File: src/rtl/ising_ctrl_pkg.sv
// Shared definitions for the Ising core control front-end: register map,
// bit positions, sequencer states and register-bus request/response types.
package ising_ctrl_pkg;

    localparam int unsigned FLIP_ICON_DEPTH = 16;

    // Per-core register window size in bytes (five 32-bit registers)
    localparam int unsigned IC_NUM_REGS = 32'h14;

    localparam logic [5:0] OFS_CTRL      = 6'h00;
    localparam logic [5:0] OFS_STATUS    = 6'h04;
    localparam logic [5:0] OFS_NUM_ITER  = 6'h08;
    localparam logic [5:0] OFS_ITER_CNT  = 6'h0C;
    localparam logic [5:0] OFS_FLIP_BASE = 6'h10;

    localparam int unsigned CTRL_START   = 0;
    localparam int unsigned CTRL_ABORT   = 1;
    localparam int unsigned CTRL_IRQ_EN  = 2;

    localparam int unsigned STAT_BUSY    = 0;
    localparam int unsigned STAT_DONE    = 1;
    localparam int unsigned STAT_ABORTED = 2;

    typedef enum logic [1:0] {
        ST_IDLE = 2'd0,
        ST_REQ  = 2'd1,
        ST_WAIT = 2'd2,
        ST_DONE = 2'd3
    } ising_ctrl_state_e;

    typedef struct packed {
        logic [31:0] addr;
        logic        write;
        logic [31:0] wdata;
        logic [3:0]  wstrb;
        logic        valid;
    } lagd_reg_req_t;

    typedef struct packed {
        logic [31:0] rdata;
        logic        error;
        logic        ready;
    } lagd_reg_rsp_t;

endpackage

File: src/rtl/ising_ctrl_regfile.sv
// Register file for one Ising core: address decode, byte strobes, pulse and
// write-1-to-clear bits, read mux and the single-cycle registered response.
module ising_ctrl_regfile
    import ising_ctrl_pkg::*;
#(
    parameter type         reg_req_t = lagd_reg_req_t,
    parameter type         reg_rsp_t = lagd_reg_rsp_t,
    parameter int unsigned IdxW      = 4
) (
    input  logic            i_clk,
    input  logic            i_rst,
    input  reg_req_t        i_req,
    output reg_rsp_t        o_rsp,
    input  logic            i_busy,
    input  logic [15:0]     i_iter_cnt,
    input  logic            i_set_done,
    input  logic            i_set_aborted,
    input  logic            i_clr_flags,
    output logic [15:0]     o_num_iter,
    output logic [IdxW-1:0] o_flip_base,
    output logic            o_irq_en,
    output logic            o_done,
    output logic            o_aborted,
    output logic            o_start,
    output logic            o_abort
);

    reg_rsp_t        r_rsp;
    logic            r_irq_en;
    logic            r_done;
    logic            r_aborted;
    logic [15:0]     r_num_iter;
    logic [IdxW-1:0] r_flip_base;

    logic [5:0]  w_addr;
    logic        w_accept;
    logic        w_wr;
    logic        w_hit_ctrl, w_hit_stat, w_hit_num, w_hit_cnt, w_hit_flip;
    logic        w_err;
    logic        w_clr_done, w_clr_aborted;
    logic [31:0] w_rdata;
    logic        w_unused;

    // A request is taken only when no response is pending, so a valid held
    // through its ready pulse is not accepted twice.
    assign w_accept   = i_req.valid && !r_rsp.ready;
    assign w_addr     = i_req.addr[5:0];
    assign w_hit_ctrl = (w_addr == OFS_CTRL);
    assign w_hit_stat = (w_addr == OFS_STATUS);
    assign w_hit_num  = (w_addr == OFS_NUM_ITER);
    assign w_hit_cnt  = (w_addr == OFS_ITER_CNT);
    assign w_hit_flip = (w_addr == OFS_FLIP_BASE);
    assign w_err      = !(w_hit_ctrl || w_hit_stat || w_hit_num || w_hit_cnt || w_hit_flip);
    assign w_wr       = w_accept && i_req.write;

    assign o_start       = w_wr && w_hit_ctrl && i_req.wstrb[0] && i_req.wdata[CTRL_START];
    assign o_abort       = w_wr && w_hit_ctrl && i_req.wstrb[0] && i_req.wdata[CTRL_ABORT];
    assign w_clr_done    = w_wr && w_hit_stat && i_req.wstrb[0] && i_req.wdata[STAT_DONE];
    assign w_clr_aborted = w_wr && w_hit_stat && i_req.wstrb[0] && i_req.wdata[STAT_ABORTED];

    assign w_unused = ^{i_req.addr, i_req.wdata, i_req.wstrb};

    // Read mux; pulse bits always read back as zero
    always_comb begin
        w_rdata = '0;
        if (w_hit_ctrl) begin
            w_rdata[CTRL_IRQ_EN] = r_irq_en;
        end else if (w_hit_stat) begin
            w_rdata[STAT_BUSY]    = i_busy;
            w_rdata[STAT_DONE]    = r_done;
            w_rdata[STAT_ABORTED] = r_aborted;
        end else if (w_hit_num) begin
            w_rdata[15:0] = r_num_iter;
        end else if (w_hit_cnt) begin
            w_rdata[15:0] = i_iter_cnt;
        end else if (w_hit_flip) begin
            w_rdata[IdxW-1:0] = r_flip_base;
        end
    end

    // Registered response, one cycle after the request is accepted
    always_ff @(posedge i_clk or posedge i_rst) begin
        if (i_rst) begin
            r_rsp <= '0;
        end else begin
            r_rsp <= '0;
            if (w_accept) begin
                r_rsp.ready <= 1'b1;
                r_rsp.error <= w_err;
                r_rsp.rdata <= i_req.write ? 32'd0 : w_rdata;
            end
        end
    end

    // Configuration fields; run parameters are frozen while a run is active
    always_ff @(posedge i_clk or posedge i_rst) begin
        if (i_rst) begin
            r_irq_en    <= 1'b0;
            r_num_iter  <= '0;
            r_flip_base <= '0;
        end else if (w_wr) begin
            if (w_hit_ctrl && i_req.wstrb[0]) r_irq_en <= i_req.wdata[CTRL_IRQ_EN];
            if (w_hit_num && !i_busy) begin
                if (i_req.wstrb[0]) r_num_iter[7:0]  <= i_req.wdata[7:0];
                if (i_req.wstrb[1]) r_num_iter[15:8] <= i_req.wdata[15:8];
            end
            if (w_hit_flip && !i_busy && i_req.wstrb[0]) r_flip_base <= i_req.wdata[IdxW-1:0];
        end
    end

    // Status flags: hardware set beats both run-start clear and software clear
    always_ff @(posedge i_clk or posedge i_rst) begin
        if (i_rst) begin
            r_done    <= 1'b0;
            r_aborted <= 1'b0;
        end else begin
            if (i_set_done)                      r_done <= 1'b1;
            else if (i_clr_flags || w_clr_done)  r_done <= 1'b0;
            if (i_set_aborted)                      r_aborted <= 1'b1;
            else if (i_clr_flags || w_clr_aborted)  r_aborted <= 1'b0;
        end
    end

    assign o_rsp       = r_rsp;
    assign o_num_iter  = r_num_iter;
    assign o_flip_base = r_flip_base;
    assign o_irq_en    = r_irq_en;
    assign o_done      = r_done;
    assign o_aborted   = r_aborted;

endmodule

File: src/rtl/ising_core_ctrl.sv
// Control front-end for one Ising core: register window plus the sequencer
// that issues annealing steps through a req/ack handshake.
module ising_core_ctrl
    import ising_ctrl_pkg::*;
#(
    parameter type         reg_req_t     = lagd_reg_req_t,
    parameter type         reg_rsp_t     = lagd_reg_rsp_t,
    parameter int unsigned FlipIconDepth = FLIP_ICON_DEPTH
) (
    input  logic                             clk_i,
    input  logic                             rst_i,
    input  reg_req_t                         reg_req_i,
    output reg_rsp_t                         reg_rsp_o,
    output logic                             step_req_o,
    input  logic                             step_ack_i,
    output logic [$clog2(FlipIconDepth)-1:0] flip_idx_o,
    output logic                             busy_o,
    output logic                             irq_o
);

    localparam int unsigned IdxW = $clog2(FlipIconDepth);

    ising_ctrl_state_e r_state;
    logic              r_step_req;
    logic              r_busy;
    logic [15:0]       r_iter_cnt;
    logic [IdxW-1:0]   r_flip;

    logic [15:0]       w_num_iter;
    logic [IdxW-1:0]   w_flip_base;
    logic              w_irq_en, w_done, w_aborted;
    logic              w_start, w_abort;
    logic              w_go, w_ack;
    logic              w_set_done, w_set_aborted;
    logic [15:0]       w_cnt_nxt;
    logic [IdxW-1:0]   w_flip_nxt;

    ising_ctrl_regfile #(
        .reg_req_t (reg_req_t),
        .reg_rsp_t (reg_rsp_t),
        .IdxW      (IdxW)
    ) u_regfile (
        .i_clk         (clk_i),
        .i_rst         (rst_i),
        .i_req         (reg_req_i),
        .o_rsp         (reg_rsp_o),
        .i_busy        (r_busy),
        .i_iter_cnt    (r_iter_cnt),
        .i_set_done    (w_set_done),
        .i_set_aborted (w_set_aborted),
        .i_clr_flags   (w_go),
        .o_num_iter    (w_num_iter),
        .o_flip_base   (w_flip_base),
        .o_irq_en      (w_irq_en),
        .o_done        (w_done),
        .o_aborted     (w_aborted),
        .o_start       (w_start),
        .o_abort       (w_abort)
    );

    // ABORT in the same write suppresses START
    assign w_go       = (r_state == ST_IDLE) && w_start && !w_abort;
    assign w_ack      = (r_state == ST_REQ) && step_ack_i;
    assign w_cnt_nxt  = r_iter_cnt + 16'd1;
    assign w_flip_nxt = (r_flip == IdxW'(FlipIconDepth - 1)) ? '0 : r_flip + IdxW'(1);

    // DONE is raised on the edge that enters the DONE state so irq_o rises with it
    assign w_set_done    = (w_go && (w_num_iter == 16'd0)) ||
                           (w_ack && !w_abort && (w_cnt_nxt == w_num_iter));
    assign w_set_aborted = w_abort && ((r_state == ST_REQ) || (r_state == ST_WAIT));

    // Step sequencer; an ack coinciding with an abort is still counted
    always_ff @(posedge clk_i or posedge rst_i) begin
        if (rst_i) begin
            r_state    <= ST_IDLE;
            r_step_req <= 1'b0;
            r_busy     <= 1'b0;
            r_iter_cnt <= '0;
            r_flip     <= '0;
        end else begin
            case (r_state)
                ST_IDLE: begin
                    if (w_go) begin
                        r_iter_cnt <= '0;
                        r_flip     <= w_flip_base;
                        r_busy     <= 1'b1;
                        if (w_num_iter == 16'd0) begin
                            r_state <= ST_DONE;
                        end else begin
                            r_state    <= ST_REQ;
                            r_step_req <= 1'b1;
                        end
                    end
                end
                ST_REQ: begin
                    if (step_ack_i) begin
                        r_iter_cnt <= w_cnt_nxt;
                        r_flip     <= w_flip_nxt;
                        r_step_req <= 1'b0;
                        if (w_abort) begin
                            r_state <= ST_IDLE;
                            r_busy  <= 1'b0;
                        end else if (w_cnt_nxt == w_num_iter) begin
                            r_state <= ST_DONE;
                        end else begin
                            r_state <= ST_WAIT;
                        end
                    end else if (w_abort) begin
                        r_state    <= ST_IDLE;
                        r_step_req <= 1'b0;
                        r_busy     <= 1'b0;
                    end
                end
                ST_WAIT: begin
                    if (w_abort) begin
                        r_state <= ST_IDLE;
                        r_busy  <= 1'b0;
                    end else begin
                        r_state    <= ST_REQ;
                        r_step_req <= 1'b1;
                    end
                end
                default: begin
                    r_state <= ST_IDLE;
                    r_busy  <= 1'b0;
                end
            endcase
        end
    end

    assign step_req_o = r_step_req;
    assign busy_o     = r_busy;
    assign flip_idx_o = r_flip;
    assign irq_o      = w_done && w_irq_en;

endmodule

File: config.mk
export PLATFORM = asap7
export DESIGN_NAME = ising_core_ctrl
export DESIGN_NICKNAME = d
export VERILOG_FILES = /design/src/rtl/ising_ctrl_pkg.sv /design/src/rtl/ising_ctrl_regfile.sv /design/src/rtl/ising_core_ctrl.sv
export SDC_FILE = /design/constraint.sdc
export NUM_CORES = 1
export LEC_CHECK = 0
export ABC_AREA = 1
export BUFFER_PORTS_ARGS = -buffer_cell BUFx2_ASAP7_75t_R
export CORE_UTILIZATION = 35
export CORNER = TC
export CTS_CLUSTER_DIAMETER = 10
export DETAILED_ROUTE_END_ITERATION = 16
export HOLD_SLACK_MARGIN = 6.0
export PLACE_DENSITY = 0.55
export SYNTH_ARGS = -nofsm -noshare
export SYNTH_HDL_FRONTEND = slang
export SYNTH_SLANG_ARGS = --single-unit
File: constraint.sdc
# times in ps, capacitances in fF
create_clock -name clk_i -period 428 [get_ports clk_i]
set_input_delay 42.8 -clock clk_i [delete_from_list [all_inputs] [get_ports clk_i]]
set_output_delay 42.8 -clock clk_i [all_outputs]
set_load 5 [all_outputs]
File: asap7_excerpts/config.mk
# Excerpt of asap7/config.mk
# The design's config.mk overrides what is set with ?=.
export DONT_USE_CELLS          = *x1p*_ASAP7* *xp*_ASAP7*
export DONT_USE_CELLS          += SDF* ICG*
export MIN_ROUTING_LAYER       ?= M2
export MIN_CLK_ROUTING_LAYER   ?= M4
export MAX_ROUTING_LAYER       ?= M7
File: asap7_excerpts/tech.lef
# Excerpt of asap7/lef/asap7_tech_1x_201209.lef
LAYER M2
  TYPE ROUTING ;
  DIRECTION HORIZONTAL ;
  WIDTH 0.018 ;
  PITCH 0.045 0.036 ;
END M2
LAYER M3
  TYPE ROUTING ;
  DIRECTION VERTICAL ;
  PITCH 0.036 ;
  WIDTH 0.018 ;
END M3
LAYER M4
  TYPE ROUTING ;
  DIRECTION HORIZONTAL ;
  PITCH 0.048 ;
  WIDTH 0.024 ;
END M4
LAYER M5
  TYPE ROUTING ;
  DIRECTION VERTICAL ;
  PITCH 0.048 ;
  WIDTH 0.024 ;
END M5
LAYER M6
  TYPE ROUTING ;
  DIRECTION HORIZONTAL ;
  PITCH 0.064 ;
  WIDTH 0.032 ;
END M6
LAYER M7
  TYPE ROUTING ;
  DIRECTION VERTICAL ;
  PITCH 0.064 ;
  WIDTH 0.032 ;
  TYPE ROUTING ;
  DIRECTION VERTICAL ;
END M7
# Excerpt of asap7/lef/asap7sc7p5t_28_R_1x_220121a.lef
SITE asap7sc7p5t
  CLASS CORE ;
  SIZE 0.054 BY 0.270 ;
END asap7sc7p5t
File: asap7_excerpts/setRC.tcl
# Excerpt of asap7/setRC.tcl
# kohm/um and fF/um, for estimates until the routed wires are extracted.
set_layer_rc -layer M2 -resistance 4.62311E-02 -capacitance 1.84542E-01
set_layer_rc -layer M3 -resistance 3.63251E-02 -capacitance 1.53955E-01
set_layer_rc -layer M4 -resistance 2.03083E-02 -capacitance 1.89434E-01
set_layer_rc -layer M5 -resistance 1.93005E-02 -capacitance 1.71593E-01
set_layer_rc -layer M6 -resistance 1.18619E-02 -capacitance 1.76146E-01
set_layer_rc -layer M7 -resistance 1.25311E-02 -capacitance 1.47030E-01
set_wire_rc -signal -resistance 3.23151E-02 -capacitance 1.73323E-01
set_wire_rc -clock -resistance 5.13971E-02 -capacitance 1.44549E-01
File: asap7_excerpts/cells.lib
/* An excerpt, not the whole library; the values are those that the flow read. It holds, for a
   selection of cell families, the type with the most total area after synthesis (run 1). Some cells
   of the worst setup path after synthesis (run 1) are included. Some of that path's arcs have their
   delay table, in full. All files have the units and conditions of the first. Everything else is
   left out. */
/* asap7/lib/NLDM/asap7sc7p5t_AO_RVT_TT_nldm_211120.lib.gz */
library (asap7sc7p5t_AO_RVT_TT_nldm_211120) {
  delay_model : table_lookup;
  capacitive_load_unit (1,ff);
  leakage_power_unit : "1pW";
  time_unit : "1ps";
  voltage_unit : "1V";
  nom_temperature : 25;
  nom_voltage : 0.7;
  operating_conditions (PVT_0P7V_25C) {
    process : 1;
    temperature : 25;
    voltage : 0.7;
  }
  lu_table_template (delay_template_7x7_x1) {
    variable_1 : input_net_transition;
    variable_2 : total_output_net_capacitance;
  }
  cell (AO21x1_ASAP7_75t_R) {
    area : 0.08748;
    leakage_power () {
      value : 121.333;
    }
    pin (Y) {
      direction : output;
      function : "(A1 * A2) + (B)";
    }
    pin (A1) {
      direction : input;
      capacitance : 0.556025;
    }
    pin (A2) {
      direction : input;
      capacitance : 0.57002;
    }
    pin (B) {
      direction : input;
      capacitance : 0.570737;
    }
  }
  cell (AOI21x1_ASAP7_75t_R) {
    area : 0.11664;
    pin (Y) {
      direction : output;
      function : "(!A1 * !B) + (!A2 * !B)";
      timing () {
        related_pin : "A2";
        timing_sense : negative_unate;
        timing_type : combinational;
        cell_rise (delay_template_7x7_x1) {
          index_1 ("5, 10, 20, 40, 80, 160, 320");
          index_2 ("0.36, 0.72, 1.44, 2.88, 5.76, 11.52, 23.04");
          values ( \
            "8.81627, 10.2534, 13.0825, 18.6841, 29.846, 52.1161, 96.6249", \
            "10.205, 11.6247, 14.4887, 20.0967, 31.2791, 53.5571, 98.0454", \
            "12.4691, 14.1163, 17.1697, 22.8172, 33.9947, 56.2696, 100.784", \
            "15.6743, 17.6764, 21.3561, 27.8388, 39.3208, 61.6117, 106.311", \
            "20.0445, 22.7222, 27.3163, 35.4464, 48.9634, 72.4076, 117.14", \
            "26.1347, 29.6034, 35.6474, 46.218, 63.007, 91.2883, 138.723", \
            "35.3782, 39.8761, 47.9934, 61.3944, 83.2175, 118.549, 175.997" \
          );
        }
      }
    }
    pin (A1) {
      direction : input;
      capacitance : 1.11252;
    }
    pin (A2) {
      direction : input;
      capacitance : 0.963289;
    }
    pin (B) {
      direction : input;
      capacitance : 1.13437;
    }
  }
}
/* asap7/lib/NLDM/asap7sc7p5t_INVBUF_RVT_TT_nldm_220122.lib.gz */
library (asap7sc7p5t_INVBUF_RVT_TT_nldm_211120) {
  cell (INVx1_ASAP7_75t_R) {
    area : 0.04374;
    leakage_power () {
      value : 51.1588;
    }
    pin (Y) {
      direction : output;
      function : "!A";
    }
    pin (A) {
      direction : input;
      capacitance : 0.619928;
    }
  }
}
/* asap7/lib/NLDM/asap7sc7p5t_SEQ_RVT_TT_nldm_220123.lib */
library (asap7sc7p5t_SEQ_RVT_TT_nldm_220123) {
  cell (DFFASRHQNx1_ASAP7_75t_R) {
    area : 0.37908;
    leakage_power () {
      value : 288.555;
    }
    pin (QN) {
      direction : output;
      function : "IQN";
    }
    pin (CLK) {
      direction : input;
      capacitance : 0.462899;
    }
    pin (D) {
      direction : input;
      capacitance : 0.561679;
    }
    pin (RESETN) {
      direction : input;
      capacitance : 0.73979;
    }
    pin (SETN) {
      direction : input;
      capacitance : 1.07945;
    }
    ff (IQN,IQNN) {
      clear : "!SETN";
      clocked_on : "CLK";
      next_state : "!D";
      preset : "!RESETN";
    }
  }
}
/* asap7/lib/NLDM/asap7sc7p5t_SIMPLE_RVT_TT_nldm_211120.lib.gz */
library (asap7sc7p5t_SIMPLE_RVT_TT_nldm_211120) {
  lu_table_template (delay_template_7x7_x1) {
    variable_1 : input_net_transition;
    variable_2 : total_output_net_capacitance;
  }
  cell (NAND2x1_ASAP7_75t_R) {
    area : 0.08748;
    leakage_power () {
      value : 91.2355;
    }
    pin (Y) {
      direction : output;
      function : "(!A) + (!B)";
    }
    pin (A) {
      direction : input;
      capacitance : 0.990183;
    }
    pin (B) {
      direction : input;
      capacitance : 0.990331;
    }
  }
  cell (NOR2x1_ASAP7_75t_R) {
    area : 0.08748;
    leakage_power () {
      value : 82.0628;
    }
    pin (Y) {
      direction : output;
      function : "(!A * !B)";
    }
    pin (A) {
      direction : input;
      capacitance : 1.00136;
    }
    pin (B) {
      direction : input;
      capacitance : 1.01718;
    }
  }
  cell (NOR2x2_ASAP7_75t_R) {
    area : 0.1458;
    pin (Y) {
      direction : output;
      function : "(!A * !B)";
      timing () {
        related_pin : "A";
        timing_sense : negative_unate;
        timing_type : combinational;
        cell_fall (delay_template_7x7_x1) {
          index_1 ("5, 10, 20, 40, 80, 160, 320");
          index_2 ("1.44, 2.88, 5.76, 11.52, 23.04, 46.08, 92.16");
          values ( \
            "8.76278, 11.2455, 16.0231, 25.4734, 44.2764, 81.7924, 156.787", \
            "10.4477, 12.9059, 17.7242, 27.2258, 45.9804, 83.4659, 158.431", \
            "13.5865, 16.426, 21.2654, 30.7164, 49.3939, 86.9304, 161.945", \
            "18.053, 21.9103, 27.9938, 37.7915, 56.8479, 94.0475, 168.771", \
            "24.284, 29.2631, 37.7358, 50.7992, 71.1425, 108.77, 183.167", \
            "32.8852, 39.7277, 51.1371, 69.0059, 96.1744, 137.75, 212.391", \
            "44.9719, 53.9471, 69.1675, 93.7369, 130.099, 186.405, 269.296" \
          );
        }
      }
    }
    pin (A) {
      direction : input;
      capacitance : 1.93079;
    }
    pin (B) {
      direction : input;
      capacitance : 2.05083;
    }
  }
}
[Use of the excerpt's cells after synthesis (run 1)]
Instances and area
  DFFASRHQNx1: count 65, area 24.640 um^2
  NOR2x1: count 53, area 4.636 um^2
  INVx1: count 90, area 3.937 um^2
  NAND2x1: count 39, area 3.412 um^2
  AO21x1: count 30, area 2.624 um^2
  AOI21x1: count 18, area 2.100 um^2
  NOR2x2: count 4, area 0.583 um^2
  types not in the excerpt (29): count 166, area 18.079 um^2
  all cells: count 465, area 60.011 um^2

[Cell delays on the worst setup path before layout (run 1)]
OpenSTA, ideal clock, no wires.
Start of the path
  kind: reg-to-reg
  launch clock arrival: 0.0 ps
Arc by arc
  DFFASRHQNx1: pins CLK -> QN, transitions rise -> rise, slew at the input 0.0 ps, load 4.17 fF, cell delay 69.6 ps
  NOR2x2: pins B -> Y, transitions rise -> fall, slew at the input 50.0 ps, load 10.19 fF, cell delay 37.1 ps
  NAND2x2: pins A -> Y, transitions fall -> rise, slew at the input 44.4 ps, load 7.53 fF, cell delay 37.1 ps
  NOR2x2: pins A -> Y, transitions rise -> fall, slew at the input 45.7 ps, load 6.01 fF, cell delay 29.8 ps
  INVx2: pins A -> Y, transitions fall -> rise, slew at the input 32.8 ps, load 1.41 fF, cell delay 13.4 ps
  NAND2x1: pins A -> Y, transitions rise -> fall, slew at the input 14.8 ps, load 0.92 fF, cell delay 10.3 ps
  XOR2x2: pins A -> Y, transitions fall -> rise, slew at the input 13.2 ps, load 0.99 fF, cell delay 33.6 ps
  NAND2x1: pins B -> Y, transitions rise -> fall, slew at the input 10.9 ps, load 1.00 fF, cell delay 9.2 ps
  NOR2x1: pins A -> Y, transitions fall -> rise, slew at the input 11.1 ps, load 0.99 fF, cell delay 12.4 ps
  NAND2x1: pins B -> Y, transitions rise -> fall, slew at the input 14.6 ps, load 1.00 fF, cell delay 10.1 ps
  NOR2x1: pins A -> Y, transitions fall -> rise, slew at the input 11.5 ps, load 1.55 fF, cell delay 14.8 ps
  NAND2x1: pins B -> Y, transitions rise -> fall, slew at the input 18.5 ps, load 0.96 fF, cell delay 10.8 ps
  AOI21x1: pins A2 -> Y, transitions fall -> rise, slew at the input 12.3 ps, load 0.56 fF, cell delay 11.6 ps
End of the path
  arrival time: 299.8 ps
  required time: 400.5 ps
  slack: 100.7 ps

==> summary.txt, run 1 <==
Synth
  – Top post-synthesis cells by area: DFFASRHQNx1 41%, NOR2x1 7.7%, INVx1 6.6%
  – Ys Warns: 1
  – Avg Cell Area, Syn: 0.1291 um^2
  – Asr flop ratio synth: 1.000
  – Post-synth top cells: 90 x INVx1, 65 x DFFASRHQNx1, 53 x NOR2x1, 39 x NAND2x1, 30 x AO21x1
  – Sequential element share of the synthesized area: 0.4106
  – #FFs+latches synth: 65
  – Synth Flop Type: DFFASRHQNx1
  – Count leader, synth: INVx1
  – Yosys cell types: 36
  – Post-Synthesis Cells: 465
  – Post-synth top area share: 0.4106
  – Mapped cell area: 60.01 um^2
  – Yosys top cell by area: DFFASRHQNx1

Floorplan
  – Ports: 114
  – # rows: 48
  – Initial Util: 0.3543
  – Die Height: 15.09 um
  – Die area: 227.8 um^2
  – Core footprint: 169.4 um^2
  – Width of the die: 15.09 um

CTS
  – Maximum buffer depth of the clock tree: 2
  – Htree depth: 3
  – TritonCTS clock tree: built
  – Skew-Pair Late Insertion Delay: 63 ps
  – # Post-CTS Setup Buffers: 0
  – Clk slew on worst S/H paths: 23 ps
  – CTS Sinks: 65
  – Num CTS Buffers: 9
  – CTS Root Cell: BUFx4

Route
  – Drt pass-1 iters: 3
  – Final WL: 1.314 mm
  – Via count: 4260
  – DRC viols: 0
  – DR vias/cell: 6.103
  – Post-DR wirelength/cell: 1.883 um
  – Post-DRT Antenna Nets: 0
  – Initial DRC count: 55

Global route
  – Tot GR Track Use: 0.07194
  – Largest net degree at the start of global routing: 41
  – Vias in the first global route: 4010
  – GRT Residual Overflow: 0
  – First-pass GRT wire length: 2.036 mm

Setup path
  – Crit path cell chain: NOR2x1 -> NAND2x1 -> NOR2x2 -> NAND2x2 -> NOR2x1 -> NAND2x1 -> AND3x1 -> OAI21x1 -> NOR2x1 -> NAND2x1 -> AOI21x1
  – Slowest stage cell, crit path: DFFASRHQNx1
  – WP data arrival: 401 ps
  – Critical Path End Type: flip-flop
  – Largest stage delay on the critical path: 78 ps
  – Reg2Reg Setup Slack: 72 ps
  – Critical path class: reg -> reg
  – Crit-path leading delay family: simple AND/OR/NAND/NOR gates
  – Data required time at the worst endpoint: 473 ps
  – Startpoint Class: flip-flop
  – Max FO, Critical Path: 5
  – WP buf/inv: 0

Final layout
  – Final-layout fill cell count: 901
  – Proportion of layout cells with a drive suffix above 1: 0.2342
  – Register area: 24.64 um^2
  – Post-layout net count: 670
  – Diodes inserted: 0
  – Fin cells: 698
  – Synth-to-layout area growth: 18.51%
  – Footprint of the multi-input gates: 29.06 um^2

Place
  – Placed insts: 671
  – Hpwl dp: 1.008 mm
  – Number of I/O port buffers: 53
  – GP Congestion: 0.5822

Job
  – Max Cap Viol: 0

Hold path
  – Hold WC Path Type: in -> reg

STA
  – Hold Fails Final Rpt: 0
  – Worst Skew: 4.828 ps
  – Slew Limit Fails: 0
  – Fmax: 2807 MHz
  – Setup TNS: 0 ps
  – Relative slew slack: 0.3858
  – Final period utilization: 0.8325
  – Final setup fails: 0
  – Worst Tran Pin Value: 196.6 ps
  – Tmin final: 356.3 ps
  – RSZ-0062 raised after global routing: false

Power and ir drop
  – Pwr dens: 4845 nW/um^2
  – Max VDD drop: 1.047 mV
  – Static Leak: 51.70 nW

Run status
  – Status: finished clean
## flip-flops by register name, indices dropped and copies added, names as in the netlist
signal,flops
u_regfile.o_irq_en,1
busy_o,1
r_iter_cnt,16
u_regfile.o_num_iter,16
step_req_o,1
u_regfile.o_rsp,18
r_state,2
u_regfile.o_flip_base,4
u_regfile.o_aborted,1
flip_idx_o,4
u_regfile.o_done,1
## worst paths after layout
check / from / endpoint / depth (start not counted)
setup / recovery: r_iter_cnt[5]$_DFFE_PP0P_ / r_state[0]$_DFFE_PP0P_ / 11
max in group asynchronous: rst_i / r_iter_cnt[14]$_DFFE_PP0P_ / 3
hold / removal: reg_req_i[12] / u_regfile.o_num_iter[7]$_DFFE_PP0P_ / 3
setup reg to reg: r_iter_cnt[5]$_DFFE_PP0P_ / r_state[0]$_DFFE_PP0P_ / 11
hold reg to reg: flip_idx_o[0]$_DFFE_PP0P_ / flip_idx_o[0]$_DFFE_PP0P_ / 1
min in group asynchronous: rst_i / flip_idx_o[1]$_DFFE_PP0P_ / 2
## layout by cell type (no fill, tap or decap), drive strengths merged
| cell | instances |
|---|---|
| AOI22 | 2 |
| NOR2 | 57 |
| OA211 | 1 |
| OR3 | 4 |
| TIEHI | 65 |
| TIELO | 16 |
| DFFASRHQN | 65 |
| AO31 | 1 |
| AO22 | 15 |
| OAI22 | 3 |
| AND2 | 21 |
| AND3 | 18 |
| AND5 | 1 |
| AO32 | 12 |
| BUF | 83 |
| AO21 | 31 |
| OAI21 | 14 |
| NAND2 | 42 |
| AOI221 | 2 |
| OA21 | 8 |
| XOR2 | 11 |
| AOI211 | 1 |
| XNOR2 | 1 |
| NAND3 | 5 |
| OA22 | 1 |
| AOI21 | 18 |
| INV | 96 |
| AND4 | 7 |
| AO221 | 1 |
## logic make-up (layout without fill, tap and decap cells)
kind of cell / after synthesis / count (layout) / share of synthesized area
AND/OR/NAND/NOR: 155 / 155 / 0.2420
buffers and inverters: 121 / 179 / 0.1037
AO/OA/AOI/OAI: 110 / 110 / 0.2099
flip-flops: 65 / 65 / 0.4106
XOR/XNOR: 12 / 12 / 0.03231
other: 2 / 81 / 0.001458
## metrics by stage
| stage | area [um^2] | hold WS (ps) | total power, mW | setup WS (ps) | utilization |
|---|---|---|---|---|---|
| after detailed placement | 68.61 | 67.61 | 0.2156 | 74.24 | 0.4051 |
| final | 71.12 | 11.79 | 0.3445 | 71.70 | 0.4199 |
| after floorplan | 63.47 | 50.70 | 0.2019 | 100.7 | - |
| after global placement | 68.61 | 67.47 | 0.2151 | 72.71 | 0.4051 |
| after global routing | 71.12 | 7.964 | 0.3574 | 58.81 | 0.4199 |
| after CTS | 71.05 | 7.255 | 0.3470 | 73.62 | 0.4195 |
## worst register-to-register path: stages (launching register included)
cell,delay [ps]
DFFASRHQNx1,78
NOR2x1,35
NAND2x1,36
NOR2x2,29
NAND2x2,28
NOR2x1,22
NAND2x1,22
AND3x1,31
OAI21x1,12
NOR2x1,17
NAND2x1,14
AOI21x1,14
## layer usage
layer | track usage | vias to the layer above | routed length, um
M7 | 0 | - | 0
M3 | 0.1368 | 196 | 618
M1 | - | 1664 | -
M6 | 0 | 0 | 0
M4 | 0.02123 | 42 | 98
M2 | 0.1695 | 2358 | 556
M5 | 0.02518 | 0 | 41
## final cells by class
type,count,area share
Sequential cell,65,0.3465
Tap cell,96,0.03936
Multi-Input combinational cell,277,0.4086
Timing Repair Buffer,70,0.07380
Clock inverter,3,0.004100
Clock buffer,13,0.01989
Inverter,93,0.05802
Tie cell,81,0.04982
## where the power goes
group	internal [mW]	total, mW	switching (mW)
Clock	0.0617	0.131	0.0690
Sequential	0.127	0.136	0.00924
Combinational	0.0297	0.0779	0.0482
Total	0.218	0.345	0.126
## what timing repair did
item | CTS | global route
resized for setup | 0 | 0
hold buffers | 10 | 1
endpoints found under the hold margin | 11 | 1
Note: power is estimated with default switching activity, not from simulation.
==> inputs of run 2 (changes only) <==
--- a/config.mk
+++ b/config.mk
@@ -5,14 +5,14 @@
 export SDC_FILE = /design/constraint.sdc
 export NUM_CORES = 1
 export LEC_CHECK = 0
-export ABC_AREA = 1
+export ABC_AREA = 0
 export BUFFER_PORTS_ARGS = -buffer_cell BUFx2_ASAP7_75t_R
 export CORE_UTILIZATION = 35
 export CORNER = TC
 export CTS_CLUSTER_DIAMETER = 10
 export DETAILED_ROUTE_END_ITERATION = 16
 export HOLD_SLACK_MARGIN = 6.0
-export PLACE_DENSITY = 0.55
+export PLACE_DENSITY = 0.56
 export SYNTH_ARGS = -nofsm -noshare
 export SYNTH_HDL_FRONTEND = slang
 export SYNTH_SLANG_ARGS = --single-unit
==> constraint.sdc (replaced) <==
# times in ps, capacitances in fF
create_clock -name clk_i -period 360 [get_ports clk_i]
set_input_delay 36 -clock clk_i [delete_from_list [all_inputs] [get_ports clk_i]]
set_output_delay 36 -clock clk_i [all_outputs]
set_load 5 [all_outputs]
==> run 2 against run 1 <==
Design area up 1.5%. Register-to-register slack worse by 64 ps. Largest power group is now combinational cells. Via count up 2.9%. Setup slack worse by 64 ps. First-iteration DRC count up 110%. Highest routed layer unchanged. Non-clock buffer count up 32.
==> summary.txt, run 2 <==
Run status
  – Status: finished clean (unchanged)

Final layout
  – Synth-to-layout area growth: 21.89% (was 18.51%)
  – Largest register FFs: 18 (unchanged)
  – Commonest cells after routing, fill and taps aside: 78 x BUFx2, 65 x DFFASRHQNx1, 65 x TIEHIx1 (was 89 x INVx1, 66 x BUFx2, 65 x DFFASRHQNx1, 65 x TIEHIx1, 53 x NOR2x1)
  – Proportion of layout cells with a drive suffix above 1: 0.3742 (was 0.2342)
  – Final-layout fill cell count: 874 (was 901)
  – Commonest non-fill, non-tap cell in the layout: BUFx2 (was INVx1)
  – Post-layout net count: 664 (was 670)
  – Diodes inserted: 0 (unchanged)
  – Util after Layout: 0.4388 (was 0.4199)

Synth
  – Post-synth top cells: 65 x DFFASRHQNx1, 60 x INVx1, 43 x NAND2x1, 39 x BUFx2, 39 x OA21x2 (was 90 x INVx1, 65 x DFFASRHQNx1, 53 x NOR2x1, 39 x NAND2x1, 30 x AO21x1)
  – Yosys cell types: 42 (was 36)
  – Sequential element share of the synthesized area: 0.4162 (was 0.4106)
  – Adder-cell share of the synthesized area: 0.002216 (was 0)
  – #FFs+latches synth: 65 (unchanged)
  – Compound-gate portion of the synthesized area: 0.2160 (was 0.2099)
  – Xor and xnor area share after synthesis: 0.05491 (was 0.03231)
  – Mapped cell area: 59.21 um^2 (was 60.01 um^2)
  – Post-Synthesis Cells: 441 (was 465)
  – Simple-Gate Fraction of Synth Area: 0.2115 (was 0.2420)
  – Asr flop ratio synth: 1.000 (unchanged)
  – Synth Flop Type: DFFASRHQNx1 (unchanged)
  – Yosys top cell by area: DFFASRHQNx1 (unchanged)
  – Avg Cell Area, Syn: 0.1343 um^2 (was 0.1291 um^2)
  – Top post-synthesis cells by area: DFFASRHQNx1 42%, OA21x2 6.7%, NAND2x1 6.4% (was DFFASRHQNx1 41%, NOR2x1 7.7%, INVx1 6.6%)
  – Ys Warns: 1 (unchanged)
  – Post-synth top area share: 0.4162 (was 0.4106)
  – Count leader, synth: DFFASRHQNx1 (was INVx1)
  – Main combinational cell family by area after synthesis: compound AO/OA/AOI/OAI gates (was simple AND/OR/NAND/NOR gates)

Power and ir drop
  – Max VDD drop: 1.921 mV (was 1.047 mV)
  – Pwr dens: 8596 nW/um^2 (was 4845 nW/um^2)
  – Static Leak: 60.23 nW (was 51.70 nW)

Setup path
  – Startpoint Class: flip-flop (unchanged)
  – Max FO, Critical Path: 6 (was 5)
  – WP data arrival: 399 ps (was 401 ps)
  – Data required time at the worst endpoint: 406 ps (was 473 ps)
  – Critical path class: reg -> reg (unchanged)
  – Critical Path End Type: flip-flop (unchanged)

Place
  – GP Congestion: 0.5500 (was 0.5822)
  – Number of I/O port buffers: 53 (unchanged)
  – Hpwl dp: 958.3 um (was 1.008 mm)

Route
  – Final WL: 1.278 mm (was 1.314 mm)
  – Drt pass-1 iters: 3 (unchanged)
  – M4 routed WL: 89 um (was 98 um)
  – DRC viols: 0 (unchanged)
  – Via count: 4383 (was 4260)
  – Wl on M2: 534 um (was 556 um)
  – DR vias/cell: 6.352 (was 6.103)
  – Post-DRT Antenna Nets: 0 (unchanged)
  – Post-DR wirelength/cell: 1.852 um (was 1.883 um)
  – WL M3: 588 um (was 618 um)
  – Initial DRC count: 116 (was 55)

Floorplan
  – # rows: 47 (was 48)
  – Die area: 225.2 um^2 (was 227.8 um^2)
  – Core footprint: 164.5 um^2 (was 169.4 um^2)
  – Ports: 114 (unchanged)
  – Die Height: 15.01 um (was 15.09 um)
  – Initial Util: 0.3600 (was 0.3543)
  – Width of the die: 15.01 um (was 15.09 um)

CTS
  – # Post-CTS Setup Buffers: 0 (unchanged)
  – CTS Root Cell: BUFx4 (unchanged)
  – Maximum buffer depth of the clock tree: 2 (unchanged)
  – TritonCTS clock tree: built (unchanged)
  – Skew-Pair Late Insertion Delay: 63 ps (about the same)
  – CTS Sinks: 65 (unchanged)
  – Htree depth: 3 (unchanged)
  – Num CTS Buffers: 9 (unchanged)
  – Clk slew on worst S/H paths: 22 ps (was 23 ps)

STA
  – Slew Limit Fails: 0 (unchanged)
  – RSZ-0062 raised after global routing: false (unchanged)
  – Worst Skew: 4.220 ps (was 4.828 ps)
  – Final setup fails: 0 (unchanged)
  – Final period utilization: 0.9790 (was 0.8325)
  – Tmin final: 352.4 ps (was 356.3 ps)
  – Hold Fails Final Rpt: 0 (unchanged)
  – Worst Tran Pin Value: 124.5 ps (was 196.6 ps)
  – Relative slew slack: 0.6110 (was 0.3858)
  – Hold WS: 10.12 ps (was 11.79 ps)
  – Fmax: 2837 MHz (was 2807 MHz)
  – Setup TNS: 0 ps (unchanged)

Global route
  – GRT Residual Overflow: 0 (unchanged)
  – Largest net degree at the start of global routing: 66 (was 41)
  – First-pass GRT wire length: 2.012 mm (was 2.036 mm)
  – Tot GR Track Use: 0.07008 (was 0.07194)
  – Vias in the first global route: 4041 (was 4010)

Hold path
  – Hold WC Path Type: in -> reg (unchanged)

Job
  – Max Cap Viol: 0 (unchanged)
-- run 2: cell types whose count changed after synthesis, sizes merged, moves of 11 or more --
cell   before  now
AND2       21    9
AO22       15    3
AO32       12    1
AOI21      18    3
BUF        28   42
INV        93   60
NOR2       57   13
OA21        8   39
OA211       1   19
OR3         4   23
XNOR2       1   18
-- run 2: kinds of logic after synthesis --
family / after synthesis
compound gates: 118
simple gates: 133
xor+xnor: 20
other cells: 2
fa+ha+maj: 1
buf+inv: 102
flops: 65
-- run 2: per-stage QoR --
step | power (mW) | area, um^2 | instances | worst slack, ps
6_report | 0.6204 | 72.17 | 690 | 7.566
5_1_grt | 0.6430 | 72.17 | 690 | 3.256
4_1_cts | 0.6226 | 71.81 | 685 | 9.075
3_5_place_dp | 0.4385 | 68.28 | 649 | 14.06
3_3_place_gp | 0.4371 | 68.28 | 649 | 14.93
2_1_floorplan | 0.4036 | 62.66 | 520 | 6.303
-- run 2: worst max-delay path, stage by stage (launching register included) --
cell         delay, ps
DFFASRHQNx1         77
OR4x1               52
OR3x1               50
OR3x1               43
XNOR2x1             15
AND5x1              43
AND5x2              35
OR2x2               21
-- run 2: final timing paths --
path / start / end / slack, ps / cells past startpoint
setup / recovery: r_iter_cnt[4]$_DFFE_PP0P_ / u_regfile.o_done$_DFFE_PP0P_ / 8 / 7
hold / removal: reg_req_i[12] / u_regfile.o_num_iter[7]$_DFFE_PP0P_ / 10 / 3
setup reg to reg: r_iter_cnt[4]$_DFFE_PP0P_ / u_regfile.o_done$_DFFE_PP0P_ / 8 / 7
hold reg to reg: u_regfile.o_done$_DFFE_PP0P_ / u_regfile.o_rsp[3]$_DFF_PP0_ / 68 / 1
max in group asynchronous: rst_i / r_iter_cnt[1]$_DFFE_PP0P_ / 300 / 4
min in group asynchronous: rst_i / flip_idx_o[1]$_DFFE_PP0P_ / 20 / 4
-- run 2: power by group --
part	switching [mW]	total [mW]	leakage, nW	internal, mW
Clock	0.0784	0.181	2.72	0.103
Sequential	0.0204	0.209	11.5	0.188
Combinational	0.114	0.230	46.0	0.116
Total	0.213	0.620	60.2	0.407
-- run 2: layout make-up --
| cell class | count | area, um^2 | share of cell area |
|---|---|---|---|
| clock buffer | 14 | 1.910 | 0.02646 |
| clock inverter | 2 | 0.1604 | 0.002222 |
| inverter | 60 | 2.639 | 0.03657 |
| multi-input combinational | 272 | 28.69 | 0.3976 |
| sequential | 65 | 24.64 | 0.3414 |
| tap | 94 | 2.741 | 0.03798 |
| tie | 81 | 3.543 | 0.04909 |
| timing repair buffer | 102 | 7.844 | 0.1087 |
-- run 2: metal layers --
| layer | vias to the layer above | track usage | share of wire |
|---|---|---|---|
| M7 | - | 0 | 0 |
| M6 | 0 | 0 | 0 |
| M5 | 0 | 0.03312 | 0.052 |
| M4 | 56 | 0.01270 | 0.070 |
| M3 | 223 | 0.1305 | 0.46 |
| M2 | 2426 | 0.1685 | 0.42 |
| M1 | 1678 | - | - |
-- run 2: repair_timing --
action                     4_1_cts  5_1_grt
resized for setup                0        0
setup endpoints to repair        0        0
hold buffers                    20        5
hold endpoints to repair        30        5
==> inputs of run 3 (changes only) <==
--- a/config.mk
+++ b/config.mk
@@ -7,10 +7,12 @@
 export LEC_CHECK = 0
 export ABC_AREA = 0
 export BUFFER_PORTS_ARGS = -buffer_cell BUFx2_ASAP7_75t_R
+export CORE_MARGIN = 1.5
 export CORE_UTILIZATION = 35
 export CORNER = TC
 export CTS_CLUSTER_DIAMETER = 10
 export DETAILED_ROUTE_END_ITERATION = 16
+export GPL_ROUTABILITY_DRIVEN = 0
 export HOLD_SLACK_MARGIN = 6.0
 export PLACE_DENSITY = 0.56
 export SYNTH_ARGS = -nofsm -noshare
==> run 3 against run 2 <==
Non-clock buffer count decreased by 4. Sequential power hardly changed. Sequential cell count is the same. Clock skew down 0.21 ps. Highest routed layer unchanged. Sequential share of layout area rose by 0.35 points. Clock-buffer cell count is 1 lower. Register-to-register slack better by 9 ps. Clock power fell by 15%. Design area is 1.0% lower. Fmax increased by 2.5%.
==> summary.txt, run 3 (synthesis gave the netlist of run 2 again) <==
Final layout
  – Final-layout fill cell count: 869 (was 874)
  – Commonest non-fill, non-tap cell in the layout: BUFx2 (unchanged)
  – Largest register FFs: 18 (unchanged)
  – Synth-to-layout area growth: 20.66% (was 21.89%)
  – Footprint of the multi-input gates: 28.69 um^2 (unchanged)
  – Commonest cells after routing, fill and taps aside: 73 x BUFx2, 65 x DFFASRHQNx1, 65 x TIEHIx1 (was 78 x BUFx2, 65 x DFFASRHQNx1, 65 x TIEHIx1)
  – Diodes inserted: 0 (unchanged)
  – Post-layout net count: 660 (was 664)
  – Proportion of layout cells with a drive suffix above 1: 0.3689 (was 0.3742)
  – Register area: 24.64 um^2 (unchanged)
  – Util after Layout: 0.4344 (was 0.4388)

STA
  – Worst Tran Pin Value: 203.3 ps (was 124.5 ps)
  – Hold WS: 10.70 ps (was 10.12 ps)
  – Final setup fails: 0 (unchanged)
  – Final period utilization: 0.9547 (was 0.9790)
  – Worst Skew: 4.014 ps (was 4.220 ps)
  – Tmin final: 343.7 ps (was 352.4 ps)
  – Setup TNS: 0 ps (unchanged)
  – Fmax: 2910 MHz (was 2837 MHz)
  – Relative slew slack: 0.3648 (was 0.6110)
  – Slew Limit Fails: 0 (unchanged)
  – RSZ-0062 raised after global routing: false (unchanged)
  – Hold Fails Final Rpt: 0 (unchanged)
  – Worst setup margin: 16.30 ps (was 7.566 ps)

Floorplan
  – Initial Util: 0.3600 (unchanged)
  – Die Height: 16.01 um (was 15.01 um)
  – Core footprint: 164.5 um^2 (unchanged)
  – # rows: 47 (unchanged)
  – Width of the die: 16.01 um (was 15.01 um)
  – Die area: 256.2 um^2 (was 225.2 um^2)
  – Ports: 114 (unchanged)

Route
  – Final WL: 1.327 mm (was 1.278 mm)
  – Drt pass-1 iters: 4 (was 3)
  – Via count: 4428 (was 4383)
  – DRC viols: 0 (unchanged)
  – Initial DRC count: 97 (was 116)
  – DR vias/cell: 6.464 (was 6.352)
  – Post-DRT Antenna Nets: 0 (unchanged)
  – Post-DR wirelength/cell: 1.937 um (was 1.852 um)

CTS
  – TritonCTS clock tree: built (unchanged)
  – Htree depth: 3 (unchanged)
  – Cts-stage hold buffer count: 19 (was 20)
  – Num CTS Buffers: 9 (unchanged)
  – # Post-CTS Setup Buffers: 0 (unchanged)
  – CTS Root Cell: BUFx4 (unchanged)
  – Clk slew on worst S/H paths: 21 ps (was 22 ps)
  – Skew-Pair Late Insertion Delay: 63 ps (about the same)
  – Maximum buffer depth of the clock tree: 2 (unchanged)
  – Post-CTS sizing: 0 (unchanged)
  – CTS Sinks: 65 (unchanged)

Global route
  – Largest net degree at the start of global routing: 66 (unchanged)
  – M4 GRT Util: 0.01567 (was 0.01270)
  – Gr busiest metal: M2 (unchanged)
  – First-pass GRT wire length: 2.097 mm (was 2.012 mm)
  – GR M3 Demand/Resource: 0.1190 (was 0.1305)
  – M2 GRT Util: 0.1472 (was 0.1685)
  – Vias in the first global route: 4065 (was 4041)
  – Tot GR Track Use: 0.06323 (was 0.07008)
  – GRT Residual Overflow: 0 (unchanged)

Place
  – Pre-CTS setup slack: 22.73 ps (was 14.06 ps)
  – Number of I/O port buffers: 53 (unchanged)
  – Hpwl dp: 1.008 mm (was 958.3 um)

Power and ir drop
  – Max VDD drop: 1.825 mV (was 1.921 mV)
  – Static Leak: 59.40 nW (was 60.23 nW)
  – Overall Power: 0.5917 mW (was 0.6204 mW)
  – Pwr dens: 8282 nW/um^2 (was 8596 nW/um^2)

Setup path
  – WP buf/inv: 0 (unchanged)
  – R2r startpoint: r_iter_cnt[2]$_DFFE_PP0P_ (was r_iter_cnt[4]$_DFFE_PP0P_)
  – Slowest stage cell, crit path: DFFASRHQNx1 (unchanged)
  – Critical Path End Type: flip-flop (unchanged)
  – Reg2Reg Setup Slack: 16 ps (was 8 ps)
  – Startpoint Class: flip-flop (unchanged)
  – Crit-path leading delay family: simple AND/OR/NAND/NOR gates (unchanged)
  – Data required time at the worst endpoint: 407 ps (was 406 ps)
  – WP data arrival: 391 ps (was 399 ps)
  – Largest stage delay on the critical path: 69 ps (was 77 ps)
  – Critical path class: reg -> reg (unchanged)
  – Max FO, Critical Path: 6 (unchanged)
  – Worst Setup SP: r_iter_cnt[2]$_DFFE_PP0P_ (was r_iter_cnt[4]$_DFFE_PP0P_)
  – Crit path cell chain: OR4x2 -> OR3x2 -> AOI22x1 -> AND4x1 -> AND5x1 -> AND5x2 -> OR2x2 (was OR4x1 -> OR3x1 -> OR3x1 -> XNOR2x1 -> AND5x1 -> AND5x2 -> OR2x2)

Hold path
  – Hold WC Path Type: in -> reg (unchanged)
  – Hold_sp: reg_req_i[13] (was reg_req_i[12])

Job
  – Max Cap Viol: 0 (unchanged)

Run status
  – Status: finished clean (unchanged)
==> run 3: cell types whose count changed in the layout (fill, tap and decap cells not counted) <==
cell | before | now
BUFx2 | 78 | 73
BUFx10 | 4 | 0
BUFx3 | 23 | 26
BUFx8 | 1 | 3
BUFx6f | 1 | 0
INVx3 | 1 | 2
INVx4 | 1 | 0
==> run 3: final timing paths <==
path / to / cells after the start
max: u_regfile.o_done$_DFFE_PP0P_ / 7
min: u_regfile.o_num_iter[8]$_DFFE_PP0P_ / 3
max reg2reg: u_regfile.o_done$_DFFE_PP0P_ / 7
min reg2reg: u_regfile.o_rsp[3]$_DFF_PP0_ / 1
max in group asynchronous: u_regfile.o_num_iter[0]$_DFFE_PP0P_ / 3
min in group asynchronous: flip_idx_o[1]$_DFFE_PP0P_ / 3
==> run 3: metal layers <==
| layer | wire length (um) | share of wire |
|---|---|---|
| M2 | 535 | 0.40 |
| M3 | 627 | 0.47 |
| M4 | 100 | 0.075 |
| M5 | 63 | 0.047 |
| M6 | 0 | 0 |
| M7 | 0 | 0 |
==> run 3: area by class of cell <==
cell class	count	area share
Timing Repair Buffer	98	0.1053
Inverter	60	0.03694
Clock buffer	13	0.02122
Clock inverter	2	0.002041
Multi-Input combinational cell	272	0.4016
Sequential cell	65	0.3449
Tie cell	81	0.04959
Tap cell	94	0.03837
==> run 3: worst reg2reg max path, stage by stage (launching register included) <==
cell and delay, ps:
DFFASRHQNx1 69, OR4x2 60, OR3x2 54, AOI22x1 19
AND4x1 32, AND5x1 38, AND5x2 35, OR2x2 22
==> run 3: power by group <==
| group | switching, mW | internal, mW | leakage, nW |
|---|---|---|---|
| sequential | 0.0212 | 0.189 | 11.5 |
| clock | 0.0755 | 0.0773 | 2.01 |
| combinational | 0.114 | 0.115 | 45.9 |
==> run 3: per-stage QoR <==
stage               cell area [um^2]  std cells
finish                         71.44        685
global route                   71.44        685
CTS                            71.44        685
detailed placement             68.39        651
global placement               68.39        651
floorplan                      62.66        520
